This run uses the IHP SG13G2 PDK with a modified .lib file. The gates' delay, capacitance and power values were changed, so the results differ from those of the original IHP SG13G2. The other PDK files (.lef, .gds, wire RC) are unchanged.

## src/rtl/axil_slave_write_ctrl.sv

```systemverilog
// AXI4-Lite slave write-path controller: pairs one AW with one W, strobes a register file, returns B.
// Latency: last AW/W handshake in cycle N -> reg_wr_en in N+1 -> BVALID in N+2 (one write per 3 cycles).
// Backpressure: one write outstanding; AWREADY/WREADY stay low until the B handshake, BREADY low holds RESP.
// Optional feature macro: AXIL_ADDR_CHECK_EN (misaligned / out-of-range writes are dropped with SLVERR).
module axil_slave_write_ctrl #(
    parameter int ADDR_W   = 32,
    parameter int DATA_W   = 32,
    parameter int NUM_REGS = 16,
    localparam int STRB_W  = DATA_W / 8,
    localparam int IDX_W   = $clog2(NUM_REGS)
) (
    input  logic              ACLK,
    input  logic              ARESETn,
    input  logic              AWVALID,
    output logic              AWREADY,
    input  logic [ADDR_W-1:0] AWADDR,
    input  logic [2:0]        AWPROT,
    input  logic              WVALID,
    output logic              WREADY,
    input  logic [DATA_W-1:0] WDATA,
    input  logic [STRB_W-1:0] WSTRB,
    output logic              BVALID,
    input  logic              BREADY,
    output logic [1:0]        BRESP,
    output logic              reg_wr_en,
    output logic [IDX_W-1:0]  reg_idx,
    output logic [DATA_W-1:0] reg_wdata,
    output logic [STRB_W-1:0] reg_wstrb,
    output logic [2:0]        reg_prot
);

    localparam logic [1:0] RESP_OKAY   = 2'b00;
    localparam logic [1:0] RESP_SLVERR = 2'b10;

    typedef enum logic [1:0] {
        ST_IDLE  = 2'd0,
        ST_WRITE = 2'd1,
        ST_RESP  = 2'd2
    } state_t;

    state_t             state_q, state_d;
    logic               aw_got_q, aw_got_d;
    logic               w_got_q, w_got_d;
    logic               awready_q, awready_d;
    logic               wready_q, wready_d;
    logic               bvalid_q, bvalid_d;
    logic [1:0]         bresp_q, bresp_d;
    logic [ADDR_W-1:0]  addr_q;
    logic [2:0]         prot_q;
    logic [DATA_W-1:0]  wdata_q;
    logic [STRB_W-1:0]  wstrb_q;
    logic               aw_hs, w_hs, b_hs;
    logic               access_legal;

    assign aw_hs = AWVALID & awready_q;
    assign w_hs  = WVALID & wready_q;
    assign b_hs  = bvalid_q & BREADY;

`ifdef AXIL_ADDR_CHECK_EN
    localparam logic [ADDR_W-1:0] ADDR_LIMIT = ADDR_W'(NUM_REGS * 4);

    // Only word-aligned addresses inside the register window reach the register file.
    assign access_legal = (addr_q[1:0] == 2'b00) && (addr_q < ADDR_LIMIT);
`else
    // Without checking the index simply wraps; the byte offset and upper bits are ignored.
    logic unused_addr_bits;
    assign unused_addr_bits = ^{addr_q[ADDR_W-1:IDX_W+2], addr_q[1:0]};
    assign access_legal     = 1'b1;
`endif

    // Next-state logic: collect both channels, write once, then hold the response.
    always_comb begin
        state_d  = state_q;
        aw_got_d = aw_got_q | aw_hs;
        w_got_d  = w_got_q | w_hs;
        bresp_d  = bresp_q;
        unique case (state_q)
            ST_IDLE: begin
                if (aw_got_d && w_got_d) begin
                    state_d = ST_WRITE;
                end
            end
            ST_WRITE: begin
                state_d = ST_RESP;
                bresp_d = access_legal ? RESP_OKAY : RESP_SLVERR;
            end
            ST_RESP: begin
                if (b_hs) begin
                    state_d  = ST_IDLE;
                    aw_got_d = 1'b0;
                    w_got_d  = 1'b0;
                end
            end
            default: begin
                state_d  = ST_IDLE;
                aw_got_d = 1'b0;
                w_got_d  = 1'b0;
            end
        endcase
        // Ready/valid are registered from the next state so they never depend on inputs combinationally.
        awready_d = (state_d == ST_IDLE) && !aw_got_d;
        wready_d  = (state_d == ST_IDLE) && !w_got_d;
        bvalid_d  = (state_d == ST_RESP);
    end

    // Control state and registered handshake outputs.
    always_ff @(posedge ACLK or negedge ARESETn) begin
        if (!ARESETn) begin
            state_q   <= ST_IDLE;
            aw_got_q  <= 1'b0;
            w_got_q   <= 1'b0;
            awready_q <= 1'b0;
            wready_q  <= 1'b0;
            bvalid_q  <= 1'b0;
            bresp_q   <= RESP_OKAY;
        end else begin
            state_q   <= state_d;
            aw_got_q  <= aw_got_d;
            w_got_q   <= w_got_d;
            awready_q <= awready_d;
            wready_q  <= wready_d;
            bvalid_q  <= bvalid_d;
            bresp_q   <= bresp_d;
        end
    end

    // Payload capture on each channel's handshake; values persist until the next write.
    always_ff @(posedge ACLK or negedge ARESETn) begin
        if (!ARESETn) begin
            addr_q  <= '0;
            prot_q  <= '0;
            wdata_q <= '0;
            wstrb_q <= '0;
        end else begin
            if (aw_hs) begin
                addr_q <= AWADDR;
                prot_q <= AWPROT;
            end
            if (w_hs) begin
                wdata_q <= WDATA;
                wstrb_q <= WSTRB;
            end
        end
    end

    assign AWREADY   = awready_q;
    assign WREADY    = wready_q;
    assign BVALID    = bvalid_q;
    assign BRESP     = bresp_q;
    assign reg_wr_en = (state_q == ST_WRITE) && access_legal;
    assign reg_idx   = addr_q[IDX_W+1:2];
    assign reg_wdata = wdata_q;
    assign reg_wstrb = wstrb_q;
    assign reg_prot  = prot_q;

endmodule

```

## config.mk

```make
export PLATFORM = ihp-sg13g2
export DESIGN_NAME = axil_slave_write_ctrl
export DESIGN_NICKNAME = d
export VERILOG_FILES = /design/src/rtl/axil_slave_write_ctrl.sv
export SDC_FILE = /design/constraint.sdc
export NUM_CORES = 1
export LEC_CHECK = 0
export ABC_AREA = 1
export BUFFER_PORTS_ARGS = -buffer_cell sg13g2_buf_2
export CAP_MARGIN = 20
export CORE_UTILIZATION = 48
export CTS_BUF_LIST = sg13g2_buf_8
export CTS_CLUSTER_SIZE = 5
export DETAILED_ROUTE_END_ITERATION = 8
export GPL_TIMING_DRIVEN = 0
export LIB_FILES = /design/modified/sg13g2_stdcell_typ_1p20V_25C.lib
export PLACE_DENSITY = 0.83
export SLEW_MARGIN = 40
export SYNTH_ARGS = -nofsm -noshare
export SYNTH_HDL_FRONTEND = slang
export SYNTH_SLANG_ARGS = --single-unit
```

## constraint.sdc

```tcl
create_clock -name ACLK -period 1.2 [get_ports ACLK]
set_input_delay 0.18 -clock ACLK [delete_from_list [all_inputs] [get_ports ACLK]]
set_output_delay 0.18 -clock ACLK [all_outputs]
set_load 0.01 [all_outputs]
```

## ihp-sg13g2_excerpts/config.mk

```make
# Some lines of ihp-sg13g2/config.mk
# A value set with ?= is a default, which the design's own settings replace.
export DONT_USE_CELLS += \
sg13g2_lgcp_1 \
sg13g2_sighold \
sg13g2_slgcp_1 \
sg13g2_dfrbp_2
export CORE_MARGIN ?= 17.5
export PLACE_DENSITY ?= 0.65
export MIN_ROUTING_LAYER    ?= Metal2
export MAX_ROUTING_LAYER    ?= Metal5
```

## ihp-sg13g2_excerpts/tech.lef

```lef
# Some lines of ihp-sg13g2/lef/sg13g2_tech.lef
LAYER Metal2
  TYPE ROUTING ;
  DIRECTION VERTICAL ;
  PITCH 0.48 ;
  WIDTH 0.20 ;
END Metal2
LAYER Metal3
  TYPE ROUTING ;
  DIRECTION HORIZONTAL ;
  PITCH 0.42 ;
  WIDTH 0.20 ;
END Metal3
LAYER Metal4
  TYPE ROUTING ;
  DIRECTION VERTICAL ;
  PITCH 0.48 ;
  WIDTH 0.20 ;
END Metal4
LAYER Metal5
  TYPE ROUTING ;
  DIRECTION HORIZONTAL ;
  PITCH 0.42 ;
  WIDTH 0.20 ;
END Metal5
# Some lines of ihp-sg13g2/lef/sg13g2_stdcell.lef
SITE CoreSite
  CLASS CORE ;
  SIZE 0.48 BY 3.78 ;
END CoreSite
```

## ihp-sg13g2_excerpts/setRC.tcl

```tcl
# Some lines of ihp-sg13g2/setRC.tcl
# kohm/um and pF/um, for estimates until the routed wires are extracted.
set_layer_rc -layer Metal2 -resistance 2.53519E-03 -capacitance 1.69121E-04
set_layer_rc -layer Metal3 -resistance 1.54329E-03 -capacitance 1.82832E-04
set_layer_rc -layer Metal4 -resistance 6.31424E-04 -capacitance 1.66454E-04
set_layer_rc -layer Metal5 -resistance 6.84051E-04 -capacitance 8.57431E-05
set_wire_rc -signal -resistance 2.07259E-03 -capacitance 1.73072E-04
set_wire_rc -clock -resistance 2.48603E-03 -capacitance 1.44812E-04
```

## ihp-sg13g2_excerpts/modified/cells.lib

```liberty
/* modified .lib (not the original values) */
/* An excerpt, not the whole library; the values are the modified ones that the flow read. It holds,
   for a selection of cell families, the type with the most instances after synthesis of the first
   run. It also covers part of the worst setup path after synthesis of the first run. Some of that
   path's arcs have their delay table, with only the index points near the path's slews and loads.
   Where several tables fit an arc's edges, the slowest sets its delay; tables that set no delay on
   this path are left out. Further tables are examples, with their first few index points only.
   Other cells, attributes and tables are omitted. */
/* /design/modified/sg13g2_stdcell_typ_1p20V_25C.lib (modified) */
library (sg13g2_stdcell_typ_1p20V_25C) {
  delay_model : table_lookup;
  capacitive_load_unit (1,pf);
  leakage_power_unit : "1pW";
  time_unit : "1ns";
  voltage_unit : "1V";
  nom_voltage : 1.2;
  power_lut_template (POWER_7x7ds1) {
    variable_1 : input_transition_time;
    variable_2 : total_output_net_capacitance;
  }
  lu_table_template (TIMING_DELAY_7x7ds1) {
    variable_1 : input_net_transition;
    variable_2 : total_output_net_capacitance;
  }
  power_lut_template (passive_POWER_7x1ds1) {
    variable_1 : input_transition_time;
  }
  cell (sg13g2_a21oi_1) {
    area : 9.072;
    cell_leakage_power : 303.364;
    pin (Y) {
      direction : "output";
      function : "!((A1*A2)+B1)";
    }
    pin (A1) {
      direction : "input";
      capacitance : 0.00334545;
      rise_capacitance : 0.00331437;
      fall_capacitance : 0.00337653;
    }
    pin (A2) {
      direction : "input";
      capacitance : 0.00338493;
      rise_capacitance : 0.00343636;
      fall_capacitance : 0.00333351;
    }
    pin (B1) {
      direction : "input";
      capacitance : 0.0031949;
      rise_capacitance : 0.00327317;
      fall_capacitance : 0.00311665;
    }
  }
  cell (sg13g2_a21oi_2) {
    area : 14.5152;
    pin (Y) {
      direction : "output";
      function : "!((A1*A2)+B1)";
      timing () {
        related_pin : "B1";
        timing_sense : negative_unate;
        timing_type : combinational;
        when : "(A1 * !A2)";
        cell_fall (TIMING_DELAY_7x7ds1) {
          index_1 ("0.0186, 0.0966");
          index_2 ("0.001, 0.0468");
          values ( \
            "0.0238483, 0.0879527", \
            "0.0469603, 0.142786" \
          );
        }
      }
    }
    pin (A1) {
      direction : "input";
      capacitance : 0.00645247;
      rise_capacitance : 0.0063915;
      fall_capacitance : 0.00651344;
    }
    pin (A2) {
      direction : "input";
      capacitance : 0.00674911;
      rise_capacitance : 0.00685021;
      fall_capacitance : 0.00664801;
    }
    pin (B1) {
      direction : "input";
      capacitance : 0.00626052;
      rise_capacitance : 0.00641763;
      fall_capacitance : 0.0061034;
    }
  }
  cell (sg13g2_buf_16) {
    area : 45.36;
    cell_leakage_power : 2576.83;
    pin (X) {
      direction : "output";
      function : "A";
      timing () {
        related_pin : "A";
        timing_sense : positive_unate;
        timing_type : combinational;
        cell_fall (TIMING_DELAY_7x7ds1) {
          index_1 ("0.0186, 0.0966");
          index_2 ("0.001, 0.3744");
          values ( \
            "0.0978405, 0.200818", \
            "0.155243, 0.260226" \
          );
        }
      }
      internal_power () {
        related_pin : "A";
        rise_power (POWER_7x7ds1) {
          index_1 ("0.0186, 0.0966, 0.174");
          index_2 ("0.001, 0.3744, 0.624");
          values ( \
            "0.0564006, 0.0627645, 0.0631887", \
            "0.0555137, 0.0599308, 0.0613967", \
            "0.0564171, 0.0589628, 0.0594016" \
          );
        }
      }
    }
    pin (A) {
      direction : "input";
      capacitance : 0.0196074;
      rise_capacitance : 0.0199362;
      fall_capacitance : 0.0192786;
    }
  }
  cell (sg13g2_dfrbpq_1) {
    area : 48.9888;
    cell_leakage_power : 1087.4;
    pin (Q) {
      direction : "output";
      function : "IQ";
      timing () {
        related_pin : "CLK";
        timing_sense : non_unate;
        timing_type : rising_edge;
        cell_rise (TIMING_DELAY_7x7ds1) {
          index_1 ("0.0186, 0.0966");
          index_2 ("0.001, 0.0234");
          values ( \
            "0.256352, 0.363352", \
            "0.317968, 0.425911" \
          );
        }
      }
    }
    pin (CLK) {
      direction : "input";
      capacitance : 0.00387755;
      rise_capacitance : 0.00415709;
      fall_capacitance : 0.00355142;
      internal_power () {
        rise_power (passive_POWER_7x1ds1) {
          index_1 ("0.0186, 0.0966");
          values ( \
            "0.0079537, 0.00767556" \
          );
        }
      }
    }
    pin (D) {
      direction : "input";
      capacitance : 0.00198747;
      rise_capacitance : 0.00197334;
      fall_capacitance : 0.00200161;
    }
    pin (RESET_B) {
      direction : "input";
      capacitance : 0.00712132;
      rise_capacitance : 0.00713523;
      fall_capacitance : 0.00710973;
    }
    ff (IQ,IQN) {
      clear : "RESET_B'";
      clocked_on : "CLK";
      next_state : "D";
    }
  }
  cell (sg13g2_inv_1) {
    area : 5.4432;
    cell_leakage_power : 102.695;
    pin (Y) {
      direction : "output";
      function : "!(A)";
      timing () {
        related_pin : "A";
        timing_sense : negative_unate;
        timing_type : combinational;
        cell_rise (TIMING_DELAY_7x7ds1) {
          index_1 ("0.0186, 0.0966, 0.174");
          index_2 ("0.001, 0.0234, 0.039");
          values ( \
            "0.031464, 0.129892, 0.19605", \
            "0.0609451, 0.19489, 0.263683", \
            "0.0756727, 0.246376, 0.323193" \
          );
        }
      }
    }
    pin (A) {
      direction : "input";
      capacitance : 0.00398576;
      rise_capacitance : 0.00405769;
      fall_capacitance : 0.00391384;
    }
  }
  cell (sg13g2_nand2_2) {
    area : 10.8864;
    cell_leakage_power : 226.439;
    pin (Y) {
      direction : "output";
      function : "!(A*B)";
      timing () {
        related_pin : "B";
        timing_sense : negative_unate;
        timing_type : combinational;
        cell_fall (TIMING_DELAY_7x7ds1) {
          index_1 ("0.0966, 0.174");
          index_2 ("0.001, 0.0468, 0.078");
          values ( \
            "0.0533406, 0.158242, 0.220746", \
            "0.0657755, 0.187584, 0.252919" \
          );
        }
      }
    }
    pin (A) {
      direction : "input";
      capacitance : 0.00575937;
      rise_capacitance : 0.00585475;
      fall_capacitance : 0.005664;
    }
    pin (B) {
      direction : "input";
      capacitance : 0.00588452;
      rise_capacitance : 0.00613088;
      fall_capacitance : 0.00563817;
    }
  }
  cell (sg13g2_nor2_2) {
    area : 10.8864;
    cell_leakage_power : 403.042;
    pin (Y) {
      direction : "output";
      function : "!(A+B)";
      timing () {
        related_pin : "B";
        timing_sense : negative_unate;
        timing_type : combinational;
        cell_rise (TIMING_DELAY_7x7ds1) {
          index_1 ("0.0186, 0.0966");
          index_2 ("0.001, 0.0234, 0.039");
          values ( \
            "0.0347882, 0.111235, 0.162372", \
            "0.0577751, 0.149231, 0.201516" \
          );
        }
      }
      internal_power () {
        related_pin : "B";
        rise_power (POWER_7x7ds1) {
          index_1 ("0.0186, 0.0966");
          index_2 ("0.001, 0.0234, 0.039");
          values ( \
            "0.00284393, 0.00338484, 0.00345119", \
            "0.00281161, 0.00300423, 0.00307965" \
          );
        }
      }
    }
    pin (A) {
      direction : "input";
      capacitance : 0.00568725;
      rise_capacitance : 0.00564245;
      fall_capacitance : 0.00573206;
    }
    pin (B) {
      direction : "input";
      capacitance : 0.00549223;
      rise_capacitance : 0.0056361;
      fall_capacitance : 0.00534836;
    }
  }
  cell (sg13g2_tielo) {
    area : 7.2576;
    cell_leakage_power : 147.512;
    pin (L_LO) {
      direction : "output";
      function : "0";
    }
  }
}
```

(results with the modified .lib)
Word level (Yosys, flattened, before mapping)
Cells that the tools add are included.
- output and inout bits: 49
- input port bits: 76
- word-level logic and storage cells: 33
- register bits: 52
- bitwise gates (word level): 5
- equality and inequality tests: 3
- mux-type cells: 7
- reduce and logical (&&, ||, !) cells: 8
- operators with widths (cell ; count):
    case mux 2 bit (3 select lines) ; 1
    equality test 2 bit (second input constant) ; 2
    zero test 2 bit ; 2
    2-to-1 mux 2 bit ; 2
    case mux 1 bit (2 select lines) ; 2
    bitwise AND 1 bit ; 3
    logical AND 1 bit ; 3
    equality test 2 x 1 -> 1 bit (second input constant) ; 1
    zero test 1 bit ; 2
    2-to-1 mux 1 bit ; 2
    OR 1 bit ; 2
    OR reduction 2 bit ; 1

Depth between registers and ports, before layout
Gate-level depths: netlist of the first run.
- word-level depth: 7
- depth in mapped cells: 6
- mapped depth without buffers: 6

Worst setup path before layout of the first run
No wires, ideal clock.
- path type: register -> register
- start point: register wready_q (netlist: WREADY)
- end point: register wdata_q[16] (netlist: reg_wdata[16])
- clock period less this slack: 1.047 ns
- cell stages (with the launch flop): 6
- arrival: 0.841 ns
- path buffers: 2
- slack: 0.153 ns
- path through: dfrbpq_1 -> nand2_2 -> buf_16 -> buf_16 -> nor2_2 -> a21oi_2
- word-level cells in the longest chain between the ends: 1
- RTL lines (what ; RTL line ; text):
    start, declared ; 45 ; logic wready_q, wready_d;
    start signal, assigned ; 121 ; wready_q <= wready_d;
    bitwise AND 1 bit ; 56 ; assign w_hs = WVALID & wready_q;
    end signal, assigned ; 132 ; wdata_q <= '0;
    end signal, assigned ; 140 ; wdata_q <= WDATA;
    end, declared ; 50 ; logic [DATA_W-1:0] wdata_q;
No other way between the ends.
A chain may end at the register's enable or synchronous reset.

Worst setup path after layout of the first run
- start point: register wready_q (netlist: WREADY)
- end point: register wdata_q[3] (netlist: reg_wdata[3])
Same word-level chain as after synthesis.

The excerpt's cells in the synthesized netlist of the first run
- cells by type (cell ; count ; total area (µm²)):
    dfrbpq_1 ; 49 ; 2400.5
    inv_1 ; 49 ; 266.7
    a21oi_1 ; 38 ; 344.7
    nor2_2 ; 34 ; 370.1
    buf_16 ; 8 ; 362.9
    a21oi_2 ; 6 ; 87.1
    nand2_2 ; 3 ; 32.7
    tielo ; 1 ; 7.3
    types not in the excerpt (8) ; 24 ; 186.9
    total ; 212 ; 4058.8

Cell delays on the worst setup path before layout of the first run
No wires, ideal clock.
- path type: register -> register
- launch clock arrival: 0.0000 ns
- arc by arc (cell ; timing arc ; transitions ; slew at the input (ns) ; output load (pF) ; cell delay (ns)):
    dfrbpq_1 ; CLK->Q ; rise->rise ; 0.0000 ; 0.0161 ; 0.3138
    nand2_2 ; B->Y ; rise->fall ; 0.1234 ; 0.0193 ; 0.1018
    buf_16 ; A->X ; fall->fall ; 0.0724 ; 0.1462 ; 0.1780
    buf_16 ; A->X ; fall->fall ; 0.0686 ; 0.0535 ; 0.1493
    nor2_2 ; B->Y ; fall->rise ; 0.0426 ; 0.0064 ; 0.0615
    a21oi_2 ; B1->Y ; rise->fall ; 0.0544 ; 0.0020 ; 0.0362
- arrival: 0.8406 ns
- data required time: 0.9936 ns
- slack: 0.1529 ns

(results with the modified .lib)
==> reports/qor.csv, run 1 <==
stage,metric,value,unit
sta,Final WS setup,-89.8,ps
grt,GRT Util Overall,7.60,%
outcome,status,"complete, but fails checks",
clock_network,clk sinks,49,
sta,Worst-Margin Slew,489,ps
setup_path,largest fanout on the critical path,8,
synth,Yosys warnings,1,
floorplanning,Die Width,127,microns
routing,Via-to-Cell Ratio,5.01,
layout,share of cells above drive strength 1,56.6,%
placed_design,PortBufs,94,
clock_network,htree depth,3,
synth,Yosys top cell by area,dfrbpq_1,
routing,starting DRC count in detailed routing,105,
placed_design,GP Congestion,0.510,
power,PwrDens,953,nW/um^2
routing,detailed-route via count,1744,
setup_path,"Req. time, crit path",1300,ps
sta,endpoints failing setup,37,
floorplanning,Initial Utilization,50.9,%
layout,Synth-to-Final Area Change,42.6,%
grt,initial antenna violation count,0,
placed_design,Post-DP HPWL,6650,microns
sta,final hold vios,0,
placed_design,pre-CTS setup slack,-1270,ps
clock_network,clock buffers created by TritonCTS,9,
layout,diodes inserted,0,
floorplanning,Core Region,7970,sq um
routing,Routed WL,8860,microns
sta,Final Max Slew Viols,0,
flow_run,number of max-cap violations,0,
synth,"FF+latch count, synth",49,
power,Max rail drop VDD,9560,uV
placed_design,placed cell areas,5050,sq um
floorplanning,DIE HEIGHT,127,microns
clock_network,cts-stage hold buffer count,0,
synth,"Seq/Total Area, Yosys",59.1,%
synth,"Avg Cell Area, Syn",19.1,sq um
floorplanning,die area,16100,sq um
synth,Synth top cells by count,"dfrbpq_1, inv_1, a21oi_1, nor2_2, nor2_1",
routing,drt drc,0,
synth,post-synthesis cell type count,16,
floorplanning,num ports,125,
setup_path,startpoint class of the critical path,flip-flop,
synth,area of the mapped netlist,4060,sq um
clock_network,CTS tree,built,
sta,RSZ-0062 raised after global routing,yes,
synth,most area-consuming cells after synthesis,"dfrbpq_1, nor2_2, buf_16, a21oi_1, inv_1",
routing,final antenna-violating net count,0,
layout,Final Util,72.6,%
layout,post-route design area,5790,sq um
clock_network,clock buffer depth,2,
clock_network,"Reg clk slew, reported paths",60,ps
sta,headroom to the max-slew limit,80.5,%
setup_path,crit end category,flip-flop,
setup_path,Crit Path Category,flip-flop to flip-flop,
grt,first-pass GRT wire length,13200,microns
routing,wire per inst,25.5,microns
layout,final non-filler cell total,348,
sta,fmax,775,MHz
power,Lkg Pwr,444,nW
layout,FILL cells,347,
grt,largest net degree at the start of global routing,9,
floorplanning,n_taps,0,
layout,Final #Nets,419,
clock_network,CTS Root Cell,buf_8,
synth,Mapped Cells,212,
worst_hold_path,Hold Crit Class,input port to flip-flop,
sta,pins over their fanout limit,0,
grt,number of global-route vias before repair,1877,
sta,fin crit period,1290,ps
power,power consumption,5.52,mW
setup_path,CP arrival,1390,ps
synth,Yosys top cell area share,59.1,%
sta,Clock Skew,3.95,ps
grt,GR Overflow Total,0,
synth,ys flop type,dfrbpq_1,
outcome,failing checks,negative setup slack,
floorplanning,Cell Rows,23,
placed_design,placed instance count,325,
routing,DR pass1 iterations,4,
sta,crit share post-route,107,%
clock_network,Clock Latency Late Sink,300,ps
[metrics by stage]
stage	hold WS, ps	TNS, ps
5_1_grt	105	-4350
3_5_place_dp	437	-62080
4_1_cts	102	-2270
2_1_floorplan	322	0
6_report	117	-2080
3_3_place_gp	428	-34840
[logic make-up (layout without fill, tap and decap cells)]
family,count (synthesis),in the layout,synth area share [%]
flops,49,49,59.1
simple gates,58,58,13.9
other cells,1,2,0.179
compound gates,44,44,10.6
buf+inv,60,195,16.1
[layout by cell type (no fill, tap or decap)]
| cell type | count |
|---|---|
| nand3_1 | 1 |
| inv_2 | 1 |
| nor2_2 | 35 |
| buf_2 | 99 |
| buf_16 | 14 |
| buf_8 | 13 |
| dfrbpq_1 | 46 |
| tielo | 2 |
| inv_1 | 55 |
| nor2_1 | 14 |
| a21oi_2 | 24 |
| buf_1 | 9 |
| nor2b_1 | 1 |
| nand2_2 | 3 |
| dfrbpq_2 | 3 |
| nand2b_1 | 1 |
| a21oi_1 | 20 |
| nor2b_2 | 1 |
| buf_4 | 4 |
| nand2_1 | 2 |
[timing repair]
item / CTS / global route
setup endpoints to repair: 67 / 51
resized for setup: 52 / 17
setup buffers: 8 / 0
pin swaps: 3 / 4
endpoints found under the hold margin: 0 / 0
[registers in the layout, indices dropped and copies added (netlist names)]
signal and count:
reg_wdata 32, addr_q 4, reg_wstrb 4, reg_prot 3
AWREADY 1, BVALID 1, WREADY 1, aw_got_q 1
state_q 1, w_got_q 1
[where the power goes]
| part | switching [mW] | total (mW) | internal, mW |
|---|---|---|---|
| Clock | 0.510 | 0.953 | 0.442 |
| Combinational | 1.06 | 2.02 | 0.955 |
| Sequential | 0.265 | 2.55 | 2.28 |
| Total | 1.84 | 5.52 | 3.68 |
[per-layer routing]
metal   track usage [%]  vias up  wire length, microns  part of all wire (%)
Metal4                0        0                    71                  0.80
Metal1                -      947                     -                     -
Metal5                0        -                     0                     0
Metal3             11.4       17                  3750                    42
Metal2             20.0      780                  5040                    57
[area by class of cell]
class	count	area, sq um	share of cell area, %
Timing Repair Buffer	120	1410	24.3
Tie cell	2	14.5	0.251
Buffer	10	341	5.89
Clock buffer	9	212	3.67
Clock inverter	7	38.1	0.658
Multi-Input combinational cell	102	1100	19.0
Inverter	49	269	4.64
Sequential cell	49	2410	41.6
[worst paths after layout]
check                                               start                   endpoint  slack [ps]  cells after the start
worst min register to register  reg_wdata[30]$_DFFE_PN0P_  reg_wdata[30]$_DFFE_PN0P_         490                      2
worst min-delay path                            WDATA[30]  reg_wdata[30]$_DFFE_PN0P_         120                      3
worst max-delay path                     WREADY$_DFF_PN0_   reg_wdata[3]$_DFFE_PN0P_         -90                      6
worst max register to register           WREADY$_DFF_PN0_   reg_wdata[3]$_DFFE_PN0P_         -90                      6
min in group asynchronous                         ARESETn   reg_wstrb[0]$_DFFE_PN0P_         600                      3
max in group asynchronous                         ARESETn  reg_wdata[27]$_DFFE_PN0P_         120                      5
[worst max-delay path, stage by stage, from the launching register on]
cell and delay, ps:
dfrbpq_2 330, nand2_2 140, buf_16 210, buf_16 140
buf_16 130, nor2_2 80, a21oi_2 50
Note: power is estimated with default switching activity, not from simulation.
==> run 2: changes to the inputs <==
--- a/config.mk
+++ b/config.mk
@@ -15,6 +15,7 @@
 export GPL_TIMING_DRIVEN = 0
 export LIB_FILES = /design/modified/sg13g2_stdcell_typ_1p20V_25C.lib
 export PLACE_DENSITY = 0.83
+export SKIP_CTS_REPAIR_TIMING = 1
 export SLEW_MARGIN = 40
 export SYNTH_ARGS = -nofsm -noshare
 export SYNTH_HDL_FRONTEND = slang
(results with the modified .lib)
==> reports/qor.csv, run 2 (synthesis gave the netlist of run 1 again) <==
stage,metric,value,unit
outcome,status,"complete, but fails checks",
outcome,failing checks,negative setup slack,
placed_design,GP Congestion,0.510,
grt,number of global-route vias before repair,1800,
sta,endpoints failing setup,34,
power,Lkg Pwr,448,nW
flow_run,number of max-cap violations,0,
worst_hold_path,WHS Path Cells,3,
power,PwrDens,957,nW/um^2
floorplanning,DIE HEIGHT,127,microns
sta,Worst-Margin Slew,485,ps
floorplanning,Core Region,7970,sq um
sta,fmax,771,MHz
sta,Final WS setup,-97.6,ps
layout,most frequent cells in the layout,"buf_2, inv_1, dfrbpq_1, nor2_2, a21oi_2",
routing,starting DRC count in detailed routing,75,
sta,Final Max Slew Viols,0,
floorplanning,Die Width,127,microns
setup_path,Crit Path Category,flip-flop to flip-flop,
setup_path,"Req. time, crit path",1300,ps
sta,RSZ-0062 raised after global routing,yes,
sta,Clock Skew,3.61,ps
grt,initial antenna violation count,0,
clock_network,clk sinks,49,
setup_path,crit end category,flip-flop,
routing,wire per inst,25.7,microns
routing,Routed Metal3 length,3800,microns
worst_hold_path,Hold Crit Class,input port to flip-flop,
clock_network,CTS tree,built,
placed_design,PortBufs,94,
clock_network,clock buffer depth,2,
layout,diodes inserted,0,
setup_path,largest fanout on the critical path,8,
routing,Metal2 Wirelength,5020,microns
setup_path,Worst R2R Start,WREADY$_DFF_PN0_,
grt,largest net degree at the start of global routing,9,
routing,detailed-route via count,1738,
routing,drt drc,0,
sta,pins over their fanout limit,0,
placed_design,pre-CTS setup slack,-1270,ps
worst_hold_path,hold_sp,WDATA[30],
layout,"commonest non-fill, non-tap cell in the layout",buf_2,
placed_design,placed cell areas,5050,sq um
floorplanning,die area,16100,sq um
setup_path,Crit Reg-Reg Endpoint,reg_wdata[18]$_DFFE_PN0P_,
layout,flip-flop count of the largest register after layout,32,
sta,Hold Worst Slack,116,ps
routing,Routed WL,8880,microns
placed_design,Post-DP HPWL,6650,microns
setup_path,worst r2r path cells,6,
floorplanning,num ports,125,
clock_network,CTS Root Cell,buf_8,
routing,highest metal used,Metal4,
sta,Sum Neg Setup Slack,-1820,ps
floorplanning,Cell Rows,23,
clock_network,clock buffers created by TritonCTS,9,
grt,first-pass GRT wire length,12600,microns
routing,DR WL Metal4,68,microns
layout,Final Util,72.4,%
clock_network,htree depth,3,
layout,post-route design area,5770,sq um
layout,share of cells above drive strength 1,57.5,%
floorplanning,Initial Utilization,50.9,%
setup_path,CP arrival,1400,ps
worst_hold_path,hold endpoint,reg_wdata[30]$_DFFE_PN0P_,
floorplanning,n_taps,0,
routing,Via-to-Cell Ratio,5.02,
layout,Final #Nets,417,
sta,fin crit period,1300,ps
routing,final antenna-violating net count,0,
clock_network,Clock Latency Late Sink,300,ps
grt,GR Overflow Total,0,
sta,headroom to the max-slew limit,80.7,%
routing,DR pass1 iterations,4,
setup_path,reg2reg setup slack,-100,ps
clock_network,"Reg clk slew, reported paths",60,ps
layout,Synth-to-Final Area Change,42.2,%
sta,crit share post-route,108,%
sta,final hold vios,0,
grt,GRT Util Overall,7.15,%
setup_path,startpoint class of the critical path,flip-flop,
power,Max rail drop VDD,9410,uV
run 2: cell types whose count changed in the layout (fill, tap and decap cells not counted):
cell | before | now
buf_8 | 13 | 10
a21oi_1 | 20 | 18
a21oi_2 | 24 | 26
buf_4 | 4 | 2
nor2_1 | 14 | 12
nor2_2 | 35 | 37
buf_1 | 9 | 10
buf_16 | 14 | 15
buf_2 | 99 | 100
nand2_1 | 2 | 1
nand2_2 | 3 | 4
run 2: worst max path at each step:
stage / start / cells after the start / endpoint / slack (ps)
global route: WREADY$_DFF_PN0_ / 6 / reg_wdata[18]$_DFFE_PN0P_ / -160
global placement: ARESETn / 1 / reg_prot[2]$_DFFE_PN0P_ / -720
floorplan: WREADY$_DFF_PN0_ / 5 / reg_wdata[16]$_DFFE_PN0P_ / 150
CTS: WREADY$_DFF_PN0_ / 7 / reg_wdata[10]$_DFFE_PN0P_ / -1310
detailed placement: WREADY$_DFF_PN0_ / 7 / reg_wdata[10]$_DFFE_PN0P_ / -1270
finish: WREADY$_DFF_PN0_ / 6 / reg_wdata[18]$_DFFE_PN0P_ / -100
run 2: metrics by stage:
step | std cells | power [mW]
global route | 346 | 5.87
CTS | 341 | 5.23
detailed placement | 325 | 4.29
floorplan | 213 | 3.48
global placement | 307 | 4.14
finish | 346 | 5.53
run 2: power breakdown:
group          switching, mW  internal (mW)
Clock                  0.504          0.442
Combinational           1.08          0.953
Sequential             0.262           2.28
run 2: final cells by class:
cell class                      count  area (sq um)
Sequential cell                    49          2410
Tie cell                            2          14.5
Fill cell                         348          2200
Clock buffer                        9           212
Multi-Input combinational cell    102          1120
Clock inverter                      7          38.1
Buffer                             10           341
Inverter                           49           269
Timing Repair Buffer              118          1370
run 2: worst max-delay path: stages (launching register included):
cell and delay [ps]:
dfrbpq_2 330, nand2_2 140, buf_16 220, buf_16 140
buf_16 130, nor2_2 80, a21oi_2 60
run 2: layer usage:
metal	vias to the layer above	GRT usage, %
Metal1	940	-
Metal2	784	18.5
Metal3	14	11.0
Metal4	0	0
Metal5	-	0
==> run 3: changes to the inputs <==
--- a/config.mk
+++ b/config.mk
@@ -8,6 +8,7 @@
 export ABC_AREA = 1
 export BUFFER_PORTS_ARGS = -buffer_cell sg13g2_buf_2
 export CAP_MARGIN = 20
+export CORE_ASPECT_RATIO = 0.6
 export CORE_UTILIZATION = 48
 export CTS_BUF_LIST = sg13g2_buf_8
 export CTS_CLUSTER_SIZE = 5
(results with the modified .lib)
==> reports/qor.csv, run 3 (synthesis gave the netlist of run 1 again) <==
stage,metric,value,unit
setup_path,"slowest stage delay, CP",330,ps
setup_path,crit path cell chain,"nand2_2, buf_16, buf_16, buf_16, buf_16, nor2_2, a21oi_2",
floorplanning,Die Width,154,microns
power,PwrDens,953,nW/um^2
setup_path,Bufs and invs on worst path,4,
routing,DR WL Metal4,46,microns
setup_path,Crit Reg-Reg Endpoint,reg_wdata[22]$_DFFE_PN0P_,
sta,Final Max Slew Viols,0,
worst_hold_path,hold endpoint,reg_wstrb[0]$_DFFE_PN0P_,
layout,post-route design area,5740,sq um
routing,wire per inst,24.5,microns
floorplanning,n_taps,0,
setup_path,"CP delay by family, top",buffers and inverters,
sta,RSZ-0062 raised after global routing,yes,
power,Max rail drop VDD,11300,uV
setup_path,largest fanout on the critical path,8,
outcome,status,"complete, but fails checks",
setup_path,Worst R2R Start,WREADY$_DFF_PN0_,
sta,Final WS setup,-82.8,ps
routing,Routed Metal3 length,4270,microns
sta,fin crit period,1280,ps
routing,DR pass1 iterations,4,
grt,GR Overflow Total,0,
clock_network,clock buffers created by TritonCTS,9,
layout,final non-filler cell total,345,
clock_network,CTS tree,built,
routing,final antenna-violating net count,0,
layout,share of cells above drive strength 1,55.7,%
grt,first-pass GRT wire length,12600,microns
placed_design,PortBufs,94,
clock_network,CTS Root Cell,buf_8,
setup_path,reg2reg setup slack,-80,ps
floorplanning,Cell Rows,18,
routing,Via-to-Cell Ratio,4.83,
layout,Synth-to-Final Area Change,41.4,%
sta,pins over their fanout limit,0,
setup_path,slowest library cell on the worst path,dfrbpq_2,
routing,Routed WL,8440,microns
layout,"commonest non-fill, non-tap cell in the layout",buf_2,
routing,detailed-route via count,1666,
clock_network,htree depth,3,
clock_network,clock buffer depth,2,
worst_hold_path,hold_sp,WSTRB[0],
floorplanning,Core Region,8030,sq um
routing,starting DRC count in detailed routing,45,
setup_path,startpoint class of the critical path,flip-flop,
setup_path,crit end category,flip-flop,
outcome,failing checks,negative setup slack,
routing,Metal2 Wirelength,4130,microns
setup_path,CP arrival,1400,ps
worst_hold_path,Hold Crit Class,input port to flip-flop,
grt,largest net degree at the start of global routing,9,
placed_design,placed instance count,324,
sta,headroom to the max-slew limit,89.0,%
clock_network,clk sinks,49,
layout,diodes inserted,0,
sta,Clock Skew,3.21,ps
floorplanning,DIE HEIGHT,106,microns
sta,Hold Worst Slack,106,ps
routing,drt drc,0,
layout,Final Util,71.5,%
placed_design,pre-CTS setup slack,-1170,ps
power,Lkg Pwr,446,nW
layout,most frequent cells in the layout,"buf_2, inv_1, dfrbpq_1, nor2_2, a21oi_1",
setup_path,worst r2r path cells,7,
sta,endpoints failing setup,33,
clock_network,"Reg clk slew, reported paths",50,ps
setup_path,Crit Path Category,flip-flop to flip-flop,
worst_hold_path,WHS Path Cells,3,
grt,initial antenna violation count,0,
layout,flip-flop count of the largest register after layout,32,
placed_design,GP Congestion,0.553,
flow_run,number of max-cap violations,0,
grt,GRT Util Overall,7.17,%
sta,fmax,780,MHz
placed_design,placed cell areas,5040,sq um
layout,Final #Nets,416,
sta,Worst-Margin Slew,277,ps
floorplanning,Initial Utilization,50.5,%
grt,number of global-route vias before repair,1866,
floorplanning,num ports,125,
sta,final hold vios,0,
floorplanning,die area,16300,sq um
clock_network,Clock Latency Late Sink,310,ps
sta,crit share post-route,107,%
setup_path,"Req. time, crit path",1320,ps
setup_path,"most used cell, CP",buf_16,
placed_design,Post-DP HPWL,6790,microns
-- run 3: cell count changes in the layout (fill, tap and decap cells not counted), sizes merged --
cell  change
buf       -1
-- run 3: final cells by class --
| cell class | count | area, sq um |
|---|---|---|
| buffer | 10 | 341 |
| fill | 386 | 2290 |
| multi-input combinational | 102 | 1080 |
| inverter | 49 | 269 |
| clock buffer | 9 | 212 |
| clock inverter | 7 | 38.1 |
| tie | 2 | 14.5 |
| timing repair buffer | 117 | 1380 |
| sequential | 49 | 2410 |
-- run 3: stage by stage --
step	TNS, ps	total power, mW
after detailed placement	-53410	4.29
after floorplan	0	3.48
after global placement	-34570	4.16
after global routing	-3710	5.81
final	-1740	5.47
after CTS	-43200	5.25
-- run 3: worst max-delay path by stage --
stage                           startpoint                        end  cells after the start
final                     WREADY$_DFF_PN0_  reg_wdata[22]$_DFFE_PN0P_                      7
after global routing      WREADY$_DFF_PN0_  reg_wdata[22]$_DFFE_PN0P_                      7
after CTS                 WREADY$_DFF_PN0_  reg_wdata[13]$_DFFE_PN0P_                      7
after detailed placement  WREADY$_DFF_PN0_  reg_wdata[10]$_DFFE_PN0P_                      7
after global placement             ARESETn      addr_q[3]$_DFFE_PN0P_                      1
after floorplan           WREADY$_DFF_PN0_  reg_wdata[16]$_DFFE_PN0P_                      5
-- run 3: power by group --
part	switching [mW]	internal [mW]	total, mW
Sequential	0.269	2.28	2.55
Clock	0.499	0.442	0.941
Combinational	1.03	0.946	1.98
-- run 3: routing by layer --
metal | vias to the layer above | part of all wire, % | GRT usage, %
Metal5 | - | 0 | 0
Metal4 | 0 | 0.54 | 0
Metal3 | 14 | 51 | 13.6
Metal2 | 721 | 49 | 15.2
Metal1 | 931 | - | -
-- run 3: worst register-to-register path, stage by stage (launching register included) --
cell,delay (ps)
dfrbpq_2,330
nand2_2,80
buf_16,150
buf_16,150
buf_16,140
buf_16,130
nor2_2,80
a21oi_2,40
